==> src/rtl/pcileech_ft601_emu_pkg.sv <==
// pcileech_ft601_emu shared package:
// byte-order helper and err_flags bit map.
package pcileech_ft601_pkg;

  localparam int ERR_RX_UNDERRUN  = 0;
  localparam int ERR_TX_OVERRUN   = 1;
  localparam int ERR_BUS_CONFLICT = 2;
  localparam int ERR_BE           = 3;

  function automatic logic [31:0] byteswap32(input logic [31:0] w);
    return {w[7:0], w[15:8], w[23:16], w[31:24]};
  endfunction

endpackage

==> src/rtl/pcileech_ft601_emu_if.sv <==
// Word stream valid/ready bundle used
// between the bus logic and the FIFOs.
interface pcileech_ft601_emu_if;

  logic [31:0] data;
  logic        valid;
  logic        ready;

  modport master (output data, output valid, input ready);
  modport slave  (input data, input valid, output ready);

endinterface

==> src/rtl/pcileech_ft601_emu_fifo.sv <==
// Synchronous FWFT FIFO; also reports the
// head word and count as they will be after this edge.
module pcileech_ft601_emu_fifo #(
  parameter int AW = 4
) (
  input  logic                 clk,
  input  logic                 rst_n,
  pcileech_ft601_emu_if.slave  push,
  pcileech_ft601_emu_if.master pop,
  output logic [31:0]          head_nxt,
  output logic [AW:0]          count_nxt
);

  logic [AW:0] wr_q, wr_d;
  logic [AW:0] rd_q, rd_d;
  logic [31:0] mem_q [0:(1<<AW)-1];
  logic        full;
  logic        empty;
  logic        do_push;
  logic        do_pop;

  always_comb begin
    empty   = (wr_q == rd_q);
    full    = (wr_q[AW] != rd_q[AW]) &&
              (wr_q[AW-1:0] == rd_q[AW-1:0]);
    do_push = push.valid & ~full;
    do_pop  = pop.ready & ~empty;
    wr_d    = wr_q + {{AW{1'b0}}, do_push};
    rd_d    = rd_q + {{AW{1'b0}}, do_pop};
    count_nxt = wr_d - rd_d;
    // a word pushed into the slot the head moves to bypasses the array
    if (do_push && (wr_q[AW-1:0] == rd_d[AW-1:0]))
      head_nxt = push.data;
    else
      head_nxt = mem_q[rd_d[AW-1:0]];
  end

  assign push.ready = ~full;
  assign pop.valid  = ~empty;
  assign pop.data   = mem_q[rd_q[AW-1:0]];

  always_ff @(posedge clk or negedge rst_n) begin
    if (!rst_n) begin
      wr_q <= '0;
      rd_q <= '0;
    end else begin
      wr_q <= wr_d;
      rd_q <= rd_d;
    end
  end

  always_ff @(posedge clk) begin
    if (do_push)
      mem_q[wr_q[AW-1:0]] <= push.data;
  end

endmodule

==> src/rtl/pcileech_ft601_emu.sv <==
// FT601 245-sync FIFO device-side model.
// Optional TX stall: PCILEECH_FT601_EMU_TXBURST_EN.
module pcileech_ft601_emu #(
  parameter int RX_DEPTH_LOG2  = 4,
  parameter int TX_DEPTH_LOG2  = 4,
  parameter int TX_BURST_WORDS = 8,
  parameter int TX_HOLDOFF     = 3
) (
  input  logic        clk,
  input  logic        rst_n,
  input  logic [31:0] ft_data_i,
  output logic [31:0] ft_data_o,
  output logic        ft_data_oe,
  input  logic [3:0]  ft_be_i,
  output logic        ft_rxf_n,
  output logic        ft_txe_n,
  input  logic        ft_oe_n,
  input  logic        ft_rd_n,
  input  logic        ft_wr_n,
  input  logic        ft_siwu_n,
  input  logic [31:0] host_din,
  input  logic        host_din_valid,
  output logic        host_din_ready,
  output logic [31:0] host_dout,
  output logic        host_dout_valid,
  input  logic        host_dout_ready,
  output logic [3:0]  err_flags
);
  import pcileech_ft601_pkg::*;

  localparam logic [TX_DEPTH_LOG2:0] TX_FULL =
    {1'b1, {TX_DEPTH_LOG2{1'b0}}};

  pcileech_ft601_emu_if rx_in ();
  pcileech_ft601_emu_if rx_out ();
  pcileech_ft601_emu_if tx_in ();
  pcileech_ft601_emu_if tx_out ();

  logic [RX_DEPTH_LOG2:0] rx_cnt_nxt;
  logic [TX_DEPTH_LOG2:0] tx_cnt_nxt;
  logic [31:0]            rx_head_nxt;
  logic [31:0]            tx_head_nxt;
  logic [31:0]            data_o_q, data_o_d;
  logic                   data_oe_q, data_oe_d;
  logic                   rxf_n_q, rxf_n_d;
  logic                   txe_n_q, txe_n_d;
  logic [3:0]             err_q, err_d;
  logic                   hold_off;
  logic                   unused_ok;

  assign rx_in.data      = host_din;
  assign rx_in.valid     = host_din_valid;
  assign host_din_ready  = rx_in.ready;
  assign rx_out.ready    = ~ft_oe_n & ~ft_rd_n;
  assign tx_in.data      = byteswap32(ft_data_i);
  assign tx_in.valid     = ~ft_wr_n & ~txe_n_q;
  assign tx_out.ready    = host_dout_ready;
  assign host_dout       = tx_out.data;
  assign host_dout_valid = tx_out.valid;

  pcileech_ft601_emu_fifo #(.AW(RX_DEPTH_LOG2)) u_rx (
    .clk       (clk),
    .rst_n     (rst_n),
    .push      (rx_in),
    .pop       (rx_out),
    .head_nxt  (rx_head_nxt),
    .count_nxt (rx_cnt_nxt)
  );

  pcileech_ft601_emu_fifo #(.AW(TX_DEPTH_LOG2)) u_tx (
    .clk       (clk),
    .rst_n     (rst_n),
    .push      (tx_in),
    .pop       (tx_out),
    .head_nxt  (tx_head_nxt),
    .count_nxt (tx_cnt_nxt)
  );

`ifdef PCILEECH_FT601_EMU_TXBURST_EN
  localparam int BCW = $clog2(TX_BURST_WORDS + 1);
  localparam int HCW = $clog2(TX_HOLDOFF + 1);

  logic [BCW-1:0] burst_q, burst_d;
  logic [HCW-1:0] hold_q, hold_d;

  always_comb begin
    burst_d = burst_q;
    hold_d  = (hold_q != '0) ? hold_q - HCW'(1) : hold_q;
    if (tx_in.valid) begin
      burst_d = burst_q + BCW'(1);
      if (burst_d == BCW'(TX_BURST_WORDS)) begin
        burst_d = '0;
        hold_d  = HCW'(TX_HOLDOFF);
      end
    end
  end

  assign hold_off = (hold_d != '0);

  always_ff @(posedge clk or negedge rst_n) begin
    if (!rst_n) begin
      burst_q <= '0;
      hold_q  <= '0;
    end else begin
      burst_q <= burst_d;
      hold_q  <= hold_d;
    end
  end

  assign unused_ok = ft_siwu_n ^ tx_in.ready ^
                     (^rx_out.data) ^ (^tx_head_nxt);
`else
  assign hold_off  = 1'b0;
  assign unused_ok = ft_siwu_n ^ tx_in.ready ^
                     (^rx_out.data) ^ (^tx_head_nxt) ^
                     (TX_BURST_WORDS != 0) ^ (TX_HOLDOFF != 0);
`endif

  always_comb begin
    // bus keeps its last word once nothing is left to show
    data_o_d  = (rx_cnt_nxt == '0) ? data_o_q
                                   : byteswap32(rx_head_nxt);
    data_oe_d = ~ft_oe_n;
    rxf_n_d   = (rx_cnt_nxt == '0);
    txe_n_d   = (tx_cnt_nxt == TX_FULL) | hold_off;
    err_d     = err_q;
    if (~ft_rd_n & ~rx_out.valid)
      err_d[ERR_RX_UNDERRUN] = 1'b1;
    if (~ft_wr_n & txe_n_q)
      err_d[ERR_TX_OVERRUN] = 1'b1;
    if ((~ft_wr_n & ~ft_oe_n) |
        (~ft_rd_n & ft_oe_n) |
        (~ft_wr_n & data_oe_q))
      err_d[ERR_BUS_CONFLICT] = 1'b1;
    if (~ft_wr_n & (ft_be_i != 4'hF))
      err_d[ERR_BE] = 1'b1;
  end

  always_ff @(posedge clk or negedge rst_n) begin
    if (!rst_n) begin
      data_o_q  <= '0;
      data_oe_q <= 1'b0;
      rxf_n_q   <= 1'b1;
      txe_n_q   <= 1'b0;
      err_q     <= '0;
    end else begin
      data_o_q  <= data_o_d;
      data_oe_q <= data_oe_d;
      rxf_n_q   <= rxf_n_d;
      txe_n_q   <= txe_n_d;
      err_q     <= err_d;
    end
  end

  assign ft_data_o  = data_o_q;
  assign ft_data_oe = data_oe_q;
  assign ft_rxf_n   = rxf_n_q;
  assign ft_txe_n   = txe_n_q;
  assign err_flags  = err_q;

endmodule

==> config.mk <==
export PLATFORM = asap7
export DESIGN_NAME = pcileech_ft601_emu
export DESIGN_NICKNAME = d
export VERILOG_FILES = /design/src/rtl/pcileech_ft601_emu_pkg.sv /design/src/rtl/pcileech_ft601_emu_if.sv /design/src/rtl/pcileech_ft601_emu_fifo.sv /design/src/rtl/pcileech_ft601_emu.sv
export SDC_FILE = /design/constraint.sdc
export NUM_CORES = 1
export LEC_CHECK = 0
export CORE_UTILIZATION = 30
export CORNER = BC
export CTS_BUF_LIST = BUFx4_ASAP7_75t_R BUFx8_ASAP7_75t_R
export CTS_CLUSTER_DIAMETER = 15
export DETAILED_ROUTE_END_ITERATION = 10
export DONT_BUFFER_PORTS = 1
export GPL_TIMING_DRIVEN = 0
export PLACE_DENSITY_LB_ADDON = 0.25
export SKIP_LAST_GASP = 1
export SYNTH_ARGS = -nofsm -noshare
export SYNTH_HDL_FRONTEND = slang
export SYNTH_HIERARCHICAL = 1
export SYNTH_MINIMUM_KEEP_SIZE = 0
export SYNTH_SLANG_ARGS = --single-unit
==> constraint.sdc <==
# times in ps, capacitances in fF
create_clock -name clk -period 855 [get_ports clk]
set_input_delay 85.5 -clock clk [delete_from_list [all_inputs] [get_ports clk]]
set_output_delay 85.5 -clock clk [all_outputs]
set_load 1 [all_outputs]
# ---- Word-level counts from Yosys, hierarchy flattened
# Memories as Yosys holds them, arrays and structs flattened. A register that Yosys moved wholly into a read port is not among the register bits.
# Cells that the tools add are included.
# Widths: inputs -> output; s select.
dict set report classes {
  addsub 6
  eq_ne 8
  muxes 4
  bitwise_logic 22
  n_reduce_logical 5
}
# cell count
set op_table {}
lappend op_table {{$add 5x1->5} 4}
lappend op_table {{$and 1x1->1} 12}
lappend op_table {{$eq 5x5->1} 2}
lappend op_table {{$sub 5x5->5} 2}
lappend op_table {{$eq 4x4->1} 2}
lappend op_table {{$not 1->1} 8}
lappend op_table {{$eq 5x5->1 const B} 1}
lappend op_table {{$logic_not 5->1} 1}
lappend op_table {{$mux 1} 4}
lappend op_table {{$ne 4x4->1 const B} 1}
lappend op_table {{$logic_and 1x1->1} 2}
lappend op_table {{$logic_not 1->1} 2}
lappend op_table {{$ne 1x1->1} 2}
lappend op_table {{$or 1x1->1} 2}
dict set report totals {
  register_bits 27
  ram_bits 1024
  inputBits 76
  out_inout_bits 73
  wordCells 58
  n_memories 2
}
# memory words word_bits rd rd_ports_with_merged_regs wr line
set memory_table {}
lappend memory_table {u_rx.mem_q 16 32 1 1 1 pcileech_ft601_emu_fifo.sv:16} ;# logic [31:0] mem_q [0:(1<<AW)-1];
lappend memory_table {u_tx.mem_q 16 32 1 0 1 pcileech_ft601_emu_fifo.sv:16}

# ---- Longest topological paths before layout
# Gate-level depths: netlist of the first run.
dict set report depth {
  word_depth 8
  mapped_depth 18
  mapped_depth_nobuf 15
}

# ---- Cells and area by module
# Netlist of the first run, hierarchy kept.
# module n_inst cells_each area_per_inst_um2 seq_area_each_um2
set modules_own_cells {}
lappend modules_own_cells {{pcileech_ft601_emu_fifo at u_rx} 1 3752 460.466 153.090}
lappend modules_own_cells {{pcileech_ft601_emu_fifo at u_tx} 1 3651 453.423 153.090}
lappend modules_own_cells {pcileech_ft601_emu 1 165 24.480 14.784}

# ---- Worst setup path before layout of the first run
# No wires, ideal clock.
dict set report synth_timing {
  path_kind {register to register}
  start {register u_rx.wr_q[1]}
  end {register data_o_q[0] (netlist: ft_data_o[0]) (read register of u_rx.mem_q)}
  setup_ps 14.6
  arrival_ps 418.9
  t_required_ps 840.4
  path_slack_ps 421.5
  stages_incl_launch_ff 19
  n_path_buf 5
  synth_period_minus_slack_ps 433.5
  cell_sequence {DFFASRHQNx1 > BUFx4f > XNOR2x1 > AND5x2 > INVx2 > BUFx4f > BUFx3 > AO21x1 > AND2x2 > FAx1 > OAI22x1 > AOI22x1 > OA222x2 > XNOR2x2 > OR5x1 > BUFx6f > BUFx6f > NOR2x1 > AO21x2}
}
dict set report synth_via {
  elab_cells_between_ends 12
  cone_classes {add/sub (3); eq/ne (2); bitwise (4); reduce/logical (3)}
}
# element line
set synth_rtl {}
lappend synth_rtl {{start: declaration} pcileech_ft601_emu_fifo.sv:14} ;# logic [AW:0] wr_q, wr_d;
lappend synth_rtl {{start signal: assignment} pcileech_ft601_emu_fifo.sv:47} ;# wr_q <= wr_d;
lappend synth_rtl {{$eq 5x5->1} pcileech_ft601_emu_fifo.sv:23} ;# empty = (wr_q == rd_q);
lappend synth_rtl {{$not 1->1} n/a}
lappend synth_rtl {{$and 1x1->1} pcileech_ft601_emu_fifo.sv:27} ;# do_pop = pop.ready & ~empty;
lappend synth_rtl {{$add 5x1->5} pcileech_ft601_emu_fifo.sv:29} ;# rd_d = rd_q + {{AW{1'b0}}, do_pop};
lappend synth_rtl {{via u_rx.rd_d[1]} pcileech_ft601_emu_fifo.sv:15} ;# logic [AW:0] rd_q, rd_d;
lappend synth_rtl {{$sub 5x5->5} pcileech_ft601_emu_fifo.sv:30} ;# count_nxt = wr_d - rd_d;
lappend synth_rtl {{via rx_cnt_nxt[4]} pcileech_ft601_emu.sv:39} ;# logic [RX_DEPTH_LOG2:0] rx_cnt_nxt;
lappend synth_rtl {{$logic_not 5->1} pcileech_ft601_emu.sv:121} ;# data_o_d = (rx_cnt_nxt == '0) ? data_o_q
lappend synth_rtl {{$logic_not 1->1 (no source line)} n/a}
lappend synth_rtl {{end: declaration} pcileech_ft601_emu.sv:43} ;# logic [31:0] data_o_q, data_o_d;
# The timed path passes the listed nets, and every way through them passes these cells.
# A chain may end at the register's enable or synchronous reset.

# ---- Worst setup path in the final report of the first run
dict set report layout_timing {
  start {register u_rx.wr_q[2]}
  end {register data_o_q[21] (netlist: ft_data_o[21]) (read register of u_rx.mem_q)}
}
dict set report layout_via {
  elab_chain_cells 8
  elab_cells_between_ends 12
  cone_classes {add/sub (3); eq/ne (2); bitwise (4); reduce/logical (3)}
}
# element line
set layout_rtl {}
lappend layout_rtl {{$eq 4x4->1} pcileech_ft601_emu_fifo.sv:25} ;# (wr_q[AW-1:0] == rd_q[AW-1:0]);
lappend layout_rtl {{$logic_and 1x1->1} pcileech_ft601_emu_fifo.sv:24} ;# full = (wr_q[AW] != rd_q[AW]) &&
lappend layout_rtl {{$not 1->1} pcileech_ft601_emu_fifo.sv:26} ;# do_push = push.valid & ~full;
lappend layout_rtl {{$and 1x1->1} pcileech_ft601_emu_fifo.sv:26}
lappend layout_rtl {{$add 5x1->5} pcileech_ft601_emu_fifo.sv:28} ;# wr_d = wr_q + {{AW{1'b0}}, do_push};
lappend layout_rtl {{$sub 5x5->5 (*)} pcileech_ft601_emu_fifo.sv:30}
lappend layout_rtl {{via rx_cnt_nxt[3]} pcileech_ft601_emu.sv:39}
lappend layout_rtl {{$logic_not 5->1 (*)} pcileech_ft601_emu.sv:121}
lappend layout_rtl {{$logic_not 1->1 (no source line) (*)} n/a}
# The timed path passes the listed nets; every way through them passes the cells marked *.

==> results.toml, run 1 <==
[outcome]
status = "complete, no violations"

[timing]
slew_viol_final = 0
fmax_mhz = 1890
fin_crit_sh_pct = 61.8
timing.slew.headroom_pct = 38.9
setup_viol = 0
worstMarginPinSlew_ps = 195
fin_setup_tns_ps = 0
fin_worst_skew_ps = 8.39
min_period_ps = 529
rsz0062_at_grt = "no"
final-hold-violation-count = 0

[clock_tree]
cts_resized = 0
cts_tree = "done"
cts-root-buf = "BUFx8"
clk_pin_slew_ps = 12
cts_htree_levels = 4
hold_buffers = 13
clock_path_buffers = 3
cts_buffers = 137
clk_latency_ps = 84
cts.sinks = 1083
postCtsSetupRepairBufs = 0

[routing]
avgRoutedWirePerCell_um = 3.62
wl_m2_mm = 9.47
drtIter0Drc = 1324
drt_first_pass_iters = 4
detail-route-antenna-nets = 0
dr_wl_m3_mm = 12.6
wl_m4_mm = 2.19
drcViolationCount = 0
vias_per_cell = 8.15
routed_wl_mm = 25.2
vias = 56825

[critical_path]
path_class = "flop to flop"
worstSetupStartpointType = "flop"
r2r_end = "ft_data_o[21]$_DFFE_PN0N_"
required_ps = 924
worstPathArrival_ps = 597
crit_top_cell = "BUFx3"
reg2regPathDepth = 17
cp-end-kind = "flop"
r2r_start = "u_rx/wr_q[2]$_DFF_PN0_"
r2r_setup_slack_ps = 326
cpPeakStageDelay_ps = 47
crit_fanout = 10
crit_slowest_cell = "AND5x2"
crit_family = "buffers and inverters"
crit_path_cell_trace = "BUFx3, XNOR2x1, AND5x2, INVx2, AOI221x1, INVx2, BUFx3, BUFx4f, BUFx3, FAx1, XNOR2x2, XNOR2x2, OR5x1, BUFx6f, BUFx6f, NOR2x1, AO21x2"
crit_buf_inv = 8

[pwr]
total_power_uw = 12800
vdd_drop_max_mv = 2.96
power.density_nw_per_um2 = 15300
leakage_uw = 0.498

[global_route]
grt_max_degree = 36
grt_pass1_vias = 49977
grt_pass1_wl_mm = 34.4
track_usage_pct = 10.3
grt-ovfl-total = 0

[yosys]
synth.avg_cell_area_um2 = 0.128
syn-instance-count = 6095
synthesis.area_um2 = 782
yosysWarnings = 34

[floorplan]
ios = 149
die-area_um2 = 2810
die_w_um = 53.0
start_util_pct = 30.2
die_h_um = 53.0
core_um2 = 2590
row_count = 188

[min_path]
whs_endpoint = "u_tx/mem_q[2][12]$_DFFE_PP_"
min-delay-start = "ft_data_i[20]"
min_path_type = "input pin to flop"
whs_path_depth = 3

[run]
cap_violations = 0

[cells_and_area]
nNetsFinal = 6383
area_growth_syn_to_layout_pct = 7.19
layout-drive-gt1-share_pct = 29.6
diodes = 0

[placement]
dpl.hpwl_mm = 19.5
io_buffer_count = 0
gp_congestion = 0.630
metrics by stage:
step	instances	util, %	worst slack (ps)	instance area (um2)	hold WS, ps
floorplan	6151	-	421	784	34.3
global placement	6717	30.9	320	800	35.8
detailed placement	6717	30.9	320	800	36.1
CTS	6970	32.4	341	838	5.77
global route	6970	32.4	316	838	8.40
finish	6970	32.4	326	838	19.3
flip-flops by register name (all words and copies together), names as in the netlist:
name / count
ft_data_o: 32
u_rx/rd_q: 5
u_tx/mem_q: 512
ft_data_oe: 1
err_flags: 4
u_rx/mem_q: 512
u_rx/wr_q: 5
u_tx/rd_q: 5
ft_rxf_n: 1
ft_txe_n: 1
u_tx/wr_q: 5
per-layer routing:
layer	GRT usage, %	vias up	part of all wire [%]
M1	-	20839	-
M2	22.5	32161	38
M3	22.1	3342	50
M4	2.99	477	8.7
M5	2.60	6	3.7
M6	0	0	0.016
M7	0	-	0
cell usage in the layout (no fill, tap or decap), types with 26 or more instances in the layout:
cell type	instances
AO21x1	1333
DFFHQNx1	1024
NOR2x1	1019
BUFx2	638
AND2x2	369
INVx1	294
BUFx8	167
OA211x2	163
OA21x2	158
NAND2x1	140
AND3x1	103
OR2x2	103
OR3x1	96
AOI21x1	90
AO221x1	76
OAI22x1	75
DFFASRHQNx1	59
TIEHIx1	59
BUFx4	48
OR4x1	38
OA31x2	34
AO211x2	32
OA221x2	31
BUFx3	26
worst max-delay path by stage:
stage / start / end / cells after the start
final: u_rx/wr_q[2]$_DFF_PN0_ / ft_data_o[21]$_DFFE_PN0N_ / 17
after global routing: u_rx/wr_q[2]$_DFF_PN0_ / ft_data_o[21]$_DFFE_PN0N_ / 17
after CTS: u_rx/wr_q[2]$_DFF_PN0_ / ft_data_o[27]$_DFFE_PN0N_ / 17
after detailed placement: ft_oe_n / ft_data_o[21]$_DFFE_PN0N_ / 16
after global placement: ft_oe_n / ft_data_o[21]$_DFFE_PN0N_ / 16
after floorplan: u_rx/wr_q[1]$_DFF_PN0_ / ft_data_o[0]$_DFFE_PN0N_ / 18
cell type report:
| class | count | area [um2] |
|---|---|---|
| clock inverter | 25 | 2.19 |
| buffer | 662 | 49.4 |
| tap | 566 | 16.5 |
| inverter | 299 | 13.2 |
| fill | 12095 | 1750 |
| timing repair buffer | 13 | 0.948 |
| sequential | 1083 | 321 |
| clock buffer | 215 | 34.1 |
| tie | 59 | 2.58 |
| multi-input combinational | 4048 | 398 |
worst reg2reg max path: stages (launching register included):
cell         delay (ps)
DFFASRHQNx1          39
BUFx3                22
XNOR2x1              26
AND5x2               47
INVx2                18
AOI221x1             46
INVx2                13
BUFx3                26
BUFx4f               34
BUFx3                34
FAx1                 38
XNOR2x2              26
XNOR2x2              24
OR5x1                38
BUFx6f               22
BUFx6f               29
NOR2x1               20
AO21x2               13
power by group:
part | switching (uW) | total, uW | internal, uW | leakage, uW
Sequential | 772 | 4570 | 3800 | 0.163
Clock | 750 | 1770 | 1020 | 0.0305
Combinational | 3130 | 6430 | 3300 | 0.305
Note: power is estimated with default switching activity, not from simulation.
==> run 2, diff against run 1 <==
--- a/config.mk
+++ b/config.mk
@@ -5,6 +5,7 @@
 export SDC_FILE = /design/constraint.sdc
 export NUM_CORES = 1
 export LEC_CHECK = 0
+export ABC_AREA = 1
 export CORE_UTILIZATION = 30
 export CORNER = BC
 export CTS_BUF_LIST = BUFx4_ASAP7_75t_R BUFx8_ASAP7_75t_R
==> constraint.sdc (replaced) <==
# times in ps, capacitances in fF
create_clock -name clk -period 430 [get_ports clk]
set_input_delay 43 -clock clk [delete_from_list [all_inputs] [get_ports clk]]
set_output_delay 43 -clock clk [all_outputs]
set_load 1 [all_outputs]
==> results.toml, run 2 <==
[critical_path]
cp-end-kind = "flop"
crit_buf_inv = 5
worstSetupStartpointType = "flop"
path_class = "flop to flop"
cpPeakStageDelay_ps = 39
worstPathArrival_ps = 493
crit_family = "simple AND/OR/NAND/NOR gates"
crit_slowest_cell = "DFFASRHQNx1"
required_ps = 506
crit_path_cell_trace = "BUFx3, XNOR2x2, NAND2x1, NOR2x2, AOI21x1, AOI21x1, NOR2x2, BUFx4f, BUFx6f, FAx1, BUFx3, OAI21x1, NAND2x1, NOR2x1, OAI21x1, NAND2x1, NOR2x2, NAND2x2, BUFx12f, OAI21x1, NAND2x2"
crit_fanout = 11

[yosys]
synthesis.area_um2 = 801
synth.avg_cell_area_um2 = 0.118
syn-instance-count = 6794
yosysWarnings = 34

[routing]
detail-route-antenna-nets = 0
drtIter0Drc = 1033
drcViolationCount = 0
dr_wl_m3_mm = 12.8
vias = 60929
wl_m2_mm = 10.5
wl_m4_mm = 2.38
avgRoutedWirePerCell_um = 3.29
vias_per_cell = 7.53
routed_wl_mm = 26.6
drt_first_pass_iters = 7

[timing]
setup_viol = 0
final-hold-violation-count = 0
min_period_ps = 416
fin_crit_sh_pct = 96.8
fin_worst_skew_ps = 8.12
timing.slew.headroom_pct = 31.3
slew_viol_final = 0
worstMarginPinSlew_ps = 220
rsz0062_at_grt = "yes"
fmax_mhz = 2400
setup_ws_ps = 13.7

[cells_and_area]
final_cell_mix = "1476 x AO21x1, 1112 x NOR2x1, 1054 x INVx1"
fill_cells = 12859
multi_input_area_um2 = 393
post-route-util_pct = 33.4
diodes = 0
layout_commonest_cell = "AO21x1"
layout-drive-gt1-share_pct = 19.8
seqCellArea_um2 = 321
area_growth_syn_to_layout_pct = 11.0
nNetsFinal = 7493

[global_route]
grt-ovfl-total = 0
grt_pass1_wl_mm = 36.5
grt_pass1_vias = 52412
track_usage_pct = 10.7
grt_max_degree = 46

[floorplan]
core_um2 = 2660
row_count = 191
start_util_pct = 30.1
ios = 149
die-area_um2 = 2880
die_h_um = 53.7
die_w_um = 53.7

[clock_tree]
cts.sinks = 1083
cts-root-buf = "BUFx8"
cts_htree_levels = 4
clk_pin_slew_ps = 12
cts_buffers = 143
cts_tree = "done"
clk_latency_ps = 93
clock_path_buffers = 4

[placement]
gp_congestion = 0.601
place_ws_ps = -67.4
io_buffer_count = 0
dpl.hpwl_mm = 19.4

[pwr]
vdd_drop_max_mv = 8.60
total_power_uw = 24900
leakage_uw = 0.501
power.net_switching_uw = 10300
internal-power_uw = 14700
pwr-share-comb_pct = 53.4
power_frac_clock_pct = 14.7
p_seq_share_pct = 31.9
power.density_nw_per_um2 = 28100
switching_share_pct = 41.2

[min_path]
min_path_type = "input pin to flop"

[run]
cap_violations = 0

[outcome]
status = "complete, no violations"
[run 2: cell count changes in the layout (fill, tap and decap cells not counted), sizes merged, moves of 37 or more]
| cell | delta |
|---|---|
| OAI22 | -75 |
| OA211 | -163 |
| OR3 | -96 |
| AND3 | -48 |
| OR4 | -37 |
| OAI21 | +227 |
| AOI21 | +140 |
| NAND2 | +460 |
| BUF | +287 |
| AO21 | +123 |
| AND2 | -328 |
| OR2 | -102 |
| INV | +745 |
| NOR2 | +98 |
[run 2: final timing paths]
| path | start | to | slack (ps) | cells after the start |
|---|---|---|---|---|
| setup / recovery | u_rx/wr_q[1]$_DFF_PN0_ | ft_data_o[10]$_DFFE_PN0N_ | 14 | 21 |
| hold / removal | ft_data_i[5] | u_tx/mem_q[13][29]$_DFFE_PP_ | 10 | 5 |
| setup reg to reg | u_rx/wr_q[1]$_DFF_PN0_ | ft_data_o[10]$_DFFE_PN0N_ | 14 | 21 |
| hold reg to reg | u_tx/mem_q[14][4]$_DFFE_PP_ | u_tx/mem_q[14][4]$_DFFE_PP_ | 45 | 2 |
| max in group asynchronous | rst_n | ft_data_o[1]$_DFFE_PN0N_ | 356 | 5 |
| min in group asynchronous | rst_n | ft_rxf_n$_DFF_PN1_ | 16 | 4 |
[run 2: area by class of cell]
type / instances / share of cell area, %
Buffer: 526 / 4.65
Tie cell: 59 / 0.290
Clock inverter: 14 / 0.102
Timing Repair Buffer: 420 / 3.48
Multi-Input combinational cell: 4126 / 44.2
Sequential cell: 1083 / 36.1
Inverter: 1054 / 5.19
Clock buffer: 231 / 4.11
Tap cell: 575 / 1.89
[run 2: metal layers]
metal	part of all wire (%)	global-route usage [%]	up-vias
M7	0	0	-
M6	0	0	0
M5	3.5	2.48	4
M4	8.9	2.68	459
M3	48	22.0	3438
M2	39	24.9	34522
M1	-	-	22506
[run 2: tightest hold or removal path, delay by kind of cell]
family / cells / cell delay [ps]
buffers and inverters: 4 / 51
AOI/OAI and AO/OA: 1 / 16
[run 2: power by group through the flow]
| stage | Sequential (uW) | Clock (uW) | Combinational, uW |
|---|---|---|---|
| floorplan | 8000 | 0 | 10500 |
| global placement | 8080 | 0 | 12800 |
| detailed placement | 8090 | 0 | 12800 |
| CTS | 7970 | 3660 | 13200 |
| global route | 8050 | 3800 | 13800 |
| finish | 7970 | 3650 | 13300 |
[run 2: per-stage QoR]
stage	setup TNS (ps)	hold WS (ps)	instances	area [um2]
4_1_cts	0	0.184	8078	887
6_report	0	10.5	8088	889
5_1_grt	-3.07	4.84	8088	889
3_3_place_gp	-2136	27.4	7425	820
2_1_floorplan	0	17.2	6850	803
3_5_place_dp	-1999	27.5	7425	820
[run 2: repair_timing]
item                                    4_1_cts  5_1_grt
resized for setup                            13       10
endpoints found under the hold margin       534        0
pin swaps                                     8        3
hold buffers                                404        0
setup buffers                                 6       10
endpoints found under the setup margin       51       35
